[src/rtl/ar429_pkg.sv]
// Shared widths, default channel count and scheduler FSM states for the ARINC 429 receive merge.
// Latency: none (definitions only).
// Backpressure: none (definitions only).
package ar429_pkg;

  localparam int ADR_W   = 8;   // label width
  localparam int DAT_W   = 23;  // data field width
  localparam int NCH_DEF = 4;   // default number of merged receive channels
  localparam int IDX_W   = 3;   // channel index width, covers up to 8 channels

  typedef enum logic {
    IDLE    = 1'b0,  // output register empty
    PRESENT = 1'b1   // output register holds a word, out_valid high
  } sched_state_e;

endpackage

[src/rtl/ar_rr_pick.sv]
// Combinational round-robin picker: first requester after 'last', wrapping modulo NCH.
// Latency: zero cycles (purely combinational).
// Backpressure: none; the caller decides whether the grant is consumed.
module ar_rr_pick
  import ar429_pkg::*;
#(
  parameter int NCH = NCH_DEF
) (
  input  logic [NCH-1:0]   req,
  input  logic [IDX_W-1:0] last,
  output logic [IDX_W-1:0] grant,
  output logic             any
);

  localparam int SEL_W = (NCH > 1) ? $clog2(NCH) : 1;

  // Scan candidates farthest-first so the nearest requester after 'last' overwrites the rest.
  always_comb begin
    grant = '0;
    any   = 1'b0;
    for (int i = NCH; i >= 1; i--) begin
      if (req[SEL_W'((int'(last) + i) % NCH)]) begin
        grant = IDX_W'((int'(last) + i) % NCH);
        any   = 1'b1;
      end
    end
  end

endmodule

[src/rtl/ar_rx_sched.sv]
// Merges NCH ARINC 429 receive channels (one-word slot each) into one stream; optional label filter under AR_LABEL_FILTER_EN.
// Latency: ch_wr in cycle n gives out_valid in cycle n+2 when idle; back-to-back words with no bubble.
// Backpressure: out_valid/out_ready; a word arriving at a full, undrained slot is dropped and sets sticky ovr.
module ar_rx_sched
  import ar429_pkg::*;
#(
  parameter int NCH = NCH_DEF
) (
  input  logic               clk,
  input  logic               rst_n,
  input  logic [NCH*DAT_W-1:0] ch_dat,
  input  logic [NCH*ADR_W-1:0] ch_adr,
  input  logic [NCH-1:0]     ch_wr,
  output logic               out_valid,
  input  logic               out_ready,
  output logic [DAT_W-1:0]   out_dat,
  output logic [ADR_W-1:0]   out_adr,
  output logic [IDX_W-1:0]   out_ch,
  output logic [NCH-1:0]     ovr,
  input  logic [NCH-1:0]     ovr_clr
`ifdef AR_LABEL_FILTER_EN
  ,
  input  logic               lbl_wr,
  input  logic [ADR_W-1:0]   lbl_sel,
  input  logic               lbl_acc
`endif
);

  sched_state_e     state_q, state_d;
  logic [DAT_W-1:0] out_dat_q, out_dat_d;
  logic [ADR_W-1:0] out_adr_q, out_adr_d;
  logic [IDX_W-1:0] out_ch_q, out_ch_d;
  logic [IDX_W-1:0] last_q, last_d;
  logic [NCH-1:0]   ovr_q, ovr_d;
  logic [NCH-1:0]   slot_full_q, slot_full_d;
  logic [DAT_W-1:0] slot_dat_q [NCH];
  logic [DAT_W-1:0] slot_dat_d [NCH];
  logic [ADR_W-1:0] slot_adr_q [NCH];
  logic [ADR_W-1:0] slot_adr_d [NCH];

  logic [NCH-1:0]   wr_ok;
  logic [NCH-1:0]   drain;
  logic             load;
  logic [IDX_W-1:0] pick_grant;
  logic             pick_any;

`ifdef AR_LABEL_FILTER_EN
  logic [255:0] mask_q, mask_d;

  // Label accept mask update and per-channel capture qualification against the current mask.
  always_comb begin
    mask_d = mask_q;
    if (lbl_wr) mask_d[lbl_sel] = lbl_acc;
    wr_ok = '0;
    for (int k = 0; k < NCH; k++) begin
      wr_ok[k] = ch_wr[k] & mask_q[ch_adr[ADR_W*k +: ADR_W]];
    end
  end

  // Mask comes out of reset accepting every label.
  always_ff @(posedge clk or negedge rst_n) begin
    if (!rst_n) mask_q <= '1;
    else        mask_q <= mask_d;
  end
`else
  assign wr_ok = ch_wr;
`endif

  ar_rr_pick #(.NCH(NCH)) u_pick (
    .req   (slot_full_q),
    .last  (last_q),
    .grant (pick_grant),
    .any   (pick_any)
  );

  // Next-state, output-register load, slot drain/capture and overrun tracking.
  always_comb begin
    state_d     = state_q;
    out_dat_d   = out_dat_q;
    out_adr_d   = out_adr_q;
    out_ch_d    = out_ch_q;
    last_d      = last_q;
    slot_full_d = slot_full_q;
    slot_dat_d  = slot_dat_q;
    slot_adr_d  = slot_adr_q;
    ovr_d       = ovr_q & ~ovr_clr;
    drain       = '0;
    // The output register frees up when empty or when the current word is accepted this cycle.
    load        = pick_any && ((state_q == IDLE) || out_ready);

    case (state_q)
      IDLE:    if (pick_any) state_d = PRESENT;
      PRESENT: if (out_ready) state_d = pick_any ? PRESENT : IDLE;
      default: state_d = IDLE;
    endcase

    if (load) last_d = pick_grant;

    for (int k = 0; k < NCH; k++) begin
      drain[k] = load && (pick_grant == IDX_W'(k));
      if (drain[k]) begin
        out_dat_d      = slot_dat_q[k];
        out_adr_d      = slot_adr_q[k];
        out_ch_d       = IDX_W'(k);
        slot_full_d[k] = 1'b0;
      end
      // A slot draining this cycle has room for a new word; otherwise a full slot keeps its word.
      if (wr_ok[k]) begin
        if (!slot_full_q[k] || drain[k]) begin
          slot_dat_d[k]  = ch_dat[DAT_W*k +: DAT_W];
          slot_adr_d[k]  = ch_adr[ADR_W*k +: ADR_W];
          slot_full_d[k] = 1'b1;
        end else begin
          ovr_d[k] = 1'b1;
        end
      end
    end
  end

  // State registers; reset empties every slot and the output register at once.
  always_ff @(posedge clk or negedge rst_n) begin
    if (!rst_n) begin
      state_q     <= IDLE;
      out_dat_q   <= '0;
      out_adr_q   <= '0;
      out_ch_q    <= '0;
      last_q      <= IDX_W'(NCH - 1);
      ovr_q       <= '0;
      slot_full_q <= '0;
      for (int k = 0; k < NCH; k++) begin
        slot_dat_q[k] <= '0;
        slot_adr_q[k] <= '0;
      end
    end else begin
      state_q     <= state_d;
      out_dat_q   <= out_dat_d;
      out_adr_q   <= out_adr_d;
      out_ch_q    <= out_ch_d;
      last_q      <= last_d;
      ovr_q       <= ovr_d;
      slot_full_q <= slot_full_d;
      slot_dat_q  <= slot_dat_d;
      slot_adr_q  <= slot_adr_d;
    end
  end

  assign out_valid = (state_q == PRESENT);
  assign out_dat   = out_dat_q;
  assign out_adr   = out_adr_q;
  assign out_ch    = out_ch_q;
  assign ovr       = ovr_q;

endmodule
[config.mk]
export PLATFORM = asap7
export DESIGN_NAME = ar_rx_sched
export DESIGN_NICKNAME = d
export VERILOG_FILES = /design/src/rtl/ar429_pkg.sv /design/src/rtl/ar_rr_pick.sv /design/src/rtl/ar_rx_sched.sv
export SDC_FILE = /design/constraint.sdc
export NUM_CORES = 1
export LEC_CHECK = 0
export ABC_AREA = 1
export BUFFER_PORTS_ARGS = -buffer_cell BUFx2_ASAP7_75t_R
export CORE_ASPECT_RATIO = 0.9
export CORE_MARGIN = 2
export CORE_UTILIZATION = 40
export CORNER = TC
export CTS_CLUSTER_DIAMETER = 15
export DETAILED_ROUTE_END_ITERATION = 10
export GPL_TIMING_DRIVEN = 1
export PLACE_DENSITY = 0.63
export REMOVE_ABC_BUFFERS = 1
export SETUP_SLACK_MARGIN = 20.0
export SLEW_MARGIN = 10
export SYNTH_ARGS = -nofsm -noshare
export SYNTH_HDL_FRONTEND = slang
export SYNTH_HIERARCHICAL = 1
export SYNTH_MINIMUM_KEEP_SIZE = 0
export SYNTH_SLANG_ARGS = --single-unit
[constraint.sdc]
# times in ps, capacitances in fF
create_clock -name clk -period 1070 [get_ports clk]
set_input_delay 107 -clock clk [delete_from_list [all_inputs] [get_ports clk]]
set_output_delay 107 -clock clk [all_outputs]
set_load 2 [all_outputs]
After elaboration in Yosys (flattened, before gate mapping)
Cells that the tools add are included.
{ "op_classes": {"addsub": 4, "magnitude_cmp": 4, "eq_ne": 3, "mux": 55, "n_bitwise": 7, "reduce_logical": 24} }
{ "op_table": {"columns": ["op", "count"], "rows": [
  ["$mux 23", 4],
  ["$mux 1", 34],
  ["$mux 8", 4],
  ["$mux 3", 8],
  ["$lt 2x4->1 const B", 4],
  ["$bmux 1 s2", 4],
  ["$reduce_and 2->1", 4],
  ["$reduce_or 2->1", 4],
  ["$eq 3x2->1 const B", 2],
  ["$logic_and 1x1->1", 5],
  ["$logic_or 1x1->1", 5],
  ["$add 2x1->2 const B", 2],
  ["$add 2x2->2 const B", 2],
  ["$and 1x1->1 const A", 4],
  ["$and 4x4->4", 1],
  ["$logic_not 1->1", 4],
  ["$not 4->4", 1],
  ["$reduce_bool 4->1", 1],
  ["$eq 3x1->1 const B", 1],
  ["$logic_not 3->1", 1],
  ["$pmux 1 s2", 1],
  ["$not 1->1", 1]
]} }
{ "word_totals": {"ff_bits": 169, "input_bits": 135, "word_cells": 112} }

Longest topological paths before layout
{ "depth": {"word_depth": 14, "depth_mapped": 18, "ltp_nobuf": 14} }

Modules after synthesis
Netlist, hierarchy kept.
{ "modules_own_cells": {"columns": ["module", "n_inst", "cells_per_inst", "area_per_inst_um2"], "rows": [
  ["ar_rx_sched", 1, 899, 132.284],
  ["ar_rr_pick", 1, 39, 3.835]
]} }

Worst setup path after synthesis
Ideal clock, no wire load.
{ "synth_timing": {"path_type": "register to register", "start": "register last_q[0]", "end": "register slot_adr_q[10] (netlist bit)", "setup_ps": 25.8, "arrival_ps": 427.0, "t_required_ps": 1044.2, "setup_slack_ps": 617.2, "path_stages_with_launch": 17, "period_less_slack_ps": 452.8, "cell_sequence": "DFFASRHQNx1 > INVx1 > BUFx6f > XOR2x1 > OAI21x1 > NAND2x1 > NAND2x1 > AOI21x1 > NOR2x1 > INVx1 > AND3x1 > BUFx3 > NAND2x1 > AO21x1 > BUFx2 > BUFx2 > AOI21x1"} }
{ "synth_between": {"elab_chain_cells": 12, "word_cells_on_any_way": 37} }
{ "synth_lines": {"columns": ["element", "line_no", "text"], "rows": [
  ["start, declared", "ar_rx_sched.sv:33", "logic [IDX_W-1:0] last_q, last_d;"],
  ["start signal, assigned", "ar_rx_sched.sv:127", "last_q <= IDX_W'(NCH - 1);"],
  ["start signal, assigned", "ar_rx_sched.sv:139", "last_q <= last_d;"],
  ["$add 2x1->2", "ar_rr_pick.sv:22, ar_rr_pick.sv:23", null],
  ["$bmux 1 s2", "ar_rr_pick.sv:22", "if (req[SEL_W'((int'(last) + i) % NCH)]) begin"],
  ["$mux 1 (not written as such) (2 in a row)", "ar_rr_pick.sv:22", null],
  ["$mux 3 (3 in a row)", "ar_rr_pick.sv:22", null],
  ["$mux 3 (*)", "ar_rr_pick.sv:22", null],
  ["named net pick_grant[0]", "ar_rx_sched.sv:44", "logic [IDX_W-1:0] pick_grant;"],
  ["$eq 3x2->1 (*)", "ar_rx_sched.sv:100", "drain[k] = load && (pick_grant == IDX_W'(k));"],
  ["$logic_and 1x1->1 (*)", "ar_rx_sched.sv:100", null],
  ["$logic_or 1x1->1 (*)", "ar_rx_sched.sv:109", "if (!slot_full_q[k] || drain[k]) begin"],
  ["$reduce_and 2->1 (no source line) (*)", null, null],
  ["end signal, assigned", "ar_rx_sched.sv:143", "slot_adr_q <= slot_adr_d;"],
  ["end, declared", "ar_rx_sched.sv:38", "logic [ADR_W-1:0] slot_adr_q [NCH];"]
]} }
Mark *: on every way through the listed nets, which the timed path passes. The rest lies on a longest branch. The select of a mux whose other input is x is not followed.
A chain may end at the register's enable or synchronous reset.

Worst setup path after layout
{ "layout_timing": {"start": "register last_q[0]", "end": "register slot_adr_q[15] (netlist bit)"} }
The elaborated chain is that of the path after synthesis.

==> results.env <==
FLOORPLAN.DIE.WIDTH_UM=23.4
DRTANTENNAVIOLNETS=0
TIMING.REG2REG.WORST_PATH_DEPTH=15
DRT_ITER0_DRC=193
CRIT_PATH_END='slot_adr_q[15]'
CLK_TRANSITION_REPORTED_PATHS_PS=19
NETLIST_INSTANCES=935
SYN-MEAN-INSTANCE-AREA_UM2=0.145
SYNTH_AREA_UM2=136
DIODES=0
FIN_WORST_SKEW_PS=7.30
GPL.FINAL_WEIGHTED_CONGESTION=0.585
CTS.HTREE.LEVELS=4
FINALHOLDVIOLCOUNT=0
HPWLAFTERDP_UM=2370
POST_DRT_WL_PER_CELL_UM=2.36
CTS_HOLD_BUFFERS=0
POST_DP_CELL_AREA_UM2=155
SETUP_REPAIR_AFTER_GLOBAL_ROUTING_MISSED_ITS_MARGIN='no'
DETAILROUTE.VIA_COUNT=9369
WORSTREG2REGSTART='last_q[0]'
VIAS_PER_CELL=6.79
LAUNCHING_ELEMENT_TYPE_OF_THE_CRITICAL_PATH='flip-flop'
FINISH.UTILIZATION_PCT=48.1
WORSTSETUPENDPOINTTYPE='flip-flop'
STATUS='completed'
WORSTREG2REGEND='slot_adr_q[15]'
CLOCK_SINKS=168
ROUTE.M3.WL_UM=1490
POWER_LEAKAGE_uW=0.101
TIMING.CRITICAL_PATH.REQUIRED_PS=1131
CRITICAL_PATH_CLASS='flip-flop to flip-flop'
CTSLONGESTPATHBUFFERS=2
CTS.ROOT.BUFFER_CELL='BUFx4'
CHIPHEIGHT_UM=21.5
DETAIL_ROUTE.WIRELENGTH.M2_UM=1240
CTS-RESIZED-GATES=0
MAX-SLEW-MARGIN-REL_PCT=19.9
WL_UM=3260
GLOBALROUTETOTALUTIL_PCT=7.86
YOSYS_WARNINGS=33
POWER.DENSITY_CELL_AREA_nW_PER_UM2=6890
TIMING.FINAL.SETUP_VIOLATIONS=0
CRIT_START='last_q[0]'
NUMBER_OF_MAXIMUM_CAPACITANCE_CONSTRAINT_VIOLATIONS=0
R2R_SLACK_PS=330
COREAREA_UM2=334
IO_PINS=174
POST_CTS.REPAIR.SETUP_BUFFERS=0
POST-ROUTE-PERIOD-UTIL_PCT=69.1
CLK-INSERTION-DELAY-LATE_PS=87
FILLER_CELL_COUNT=1808
WORST_HOLD_PATH_TYPE='input pin to flip-flop'
WIRE_LENGTH_OF_THE_FIRST_GLOBAL_ROUTING_PASS_UM=4970
GRT_MAX_DEGREE=98
MIN_FROM='ovr_clr[3]'
FINAL_LAYOUT_SIZE_SUFFIX_GT1_SHARE_PCT=21.0
AREA_GROWTH_FROM_SYNTHESIS_TO_LAYOUT_PCT=18.5
SLOWEST_STAGE_CELL_ON_THE_CRITICAL_PATH='AND3x1'
TIMING.FINAL.MAX_SLEW_VIOLATIONS=0
TIMING_WORST_SLEW_PIN_VALUE_PS=256
PLACEMENT.IO_BUFFERS=172
CTS_BUFFERS=17
SLOWEST_DELAY_PS=111
TRITONCTS='built'
FINAL_NET_COUNT=1374
WL_M4_UM=354
DRCVIOLATIONCOUNT=0
WORST_EP_ARRIVAL_TIME_PS=801
INITIAL_UTILIZATION_PCT=40.6
AREA_OF_THE_DIE_UM2=502
NUMBER_OF_GLOBAL_ROUTE_VIAS_BEFORE_REPAIR=8523
GRT.OVERFLOW.TOTAL=0
PERIOD_NEEDED_PS=740
FLOORPLAN.ROWS=64
MAX_CLOCK_FREQ_GHz=1.35
FINAL_CELL_AREA_UM2=161
DR.PASS1.ITERS=4
WORST-PATH-MAX-FANOUT=38
CRITICAL_PATH.CELL_CHAIN='INVx1 > INVx4 > AND2x2 > OAI21x1 > OAI21x1 > INVx1 > AOI21x1 > NOR2x1 > INVx1 > AND3x1 > NAND2x1 > AO21x2 > BUFx3 > NOR2x1 > AOI21x1'
CPMOSTUSEDCELL='INVx1'
MAX-VDD-IR-DROP_mV=2.12
## critical path, delay by kind of cell (launching register included)
| family | cells | cell delay [ps] |
|---|---|---|
| AND/OR/NAND/NOR | 5 | 231 |
| flip-flops | 1 | 56 |
| buffers and inverters | 5 | 242 |
| AO/OA/AOI/OAI | 5 | 147 |
## through the flow
step	std cells	TNS [ps]	hold slack (ps)	power [uW]	worst slack [ps]
floorplan	1035	-421	55.0	853	-13.6
global placement	1348	0	56.4	948	359
detailed placement	1348	0	57.0	955	344
CTS	1380	0	25.1	1120	340
global route	1380	0	22.1	1150	302
finish	1380	0	27.5	1110	330
## report_power, final
group,internal (uW),leakage (uW),switching [uW],total (uW)
Combinational,209,0.0628,358,567
Clock,86.5,0.00750,77.9,164
Sequential,319,0.0302,57.7,376
## placed cells by master (no fill, tap or decap), types with 46 or more instances in the layout
master / n
AO21x1: 67
AOI21x1: 117
BUFx2: 172
DFFASRHQNx1: 168
INVx1: 134
NAND2x1: 68
NAND3x1: 46
NOR2x1: 80
OAI21x1: 86
TIEHIx1: 168
## state kept, by name (all words and copies together), names as in the netlist
register	flops
slot_full_q	4
slot_dat_q	92
ovr	4
out_dat	23
out_valid	1
out_ch	2
slot_adr_q	32
last_q	2
out_adr	8
## how the worst min path moves through the flow
stage / slack, ps / endpoint / cells after the start
after floorplan: 55 / slot_adr_q[2] / 1
after global routing: 22 / ovr[3] / 2
final: 27 / ovr[3] / 2
after CTS: 25 / ovr[3] / 2
after detailed placement: 57 / slot_dat_q[3] / 1
after global placement: 56 / slot_dat_q[4] / 1
## layer usage
layer | vias up | track usage, % | part of all wire, %
M4 | 119 | 3.52 | 11
M2 | 5274 | 17.5 | 38
M3 | 520 | 14.8 | 46
M1 | 3454 | - | -
M5 | 2 | 2.78 | 5.2
M7 | - | 0 | 0
M6 | 0 | 0 | 0
## area by class of cell
| type | instances | area (um2) | area share, % |
|---|---|---|---|
| clock buffers | 22 | 4.23 | 2.63 |
| clock inverters | 10 | 1.21 | 0.753 |
| inverters | 137 | 6.07 | 3.77 |
| multi-input cells | 560 | 60.6 | 37.7 |
| flip-flops and latches | 168 | 63.7 | 39.6 |
| well taps | 128 | 3.73 | 2.32 |
| tie cells | 170 | 7.44 | 4.63 |
| repair buffers | 185 | 13.8 | 8.57 |
Power figures use the tool's default switching activity.
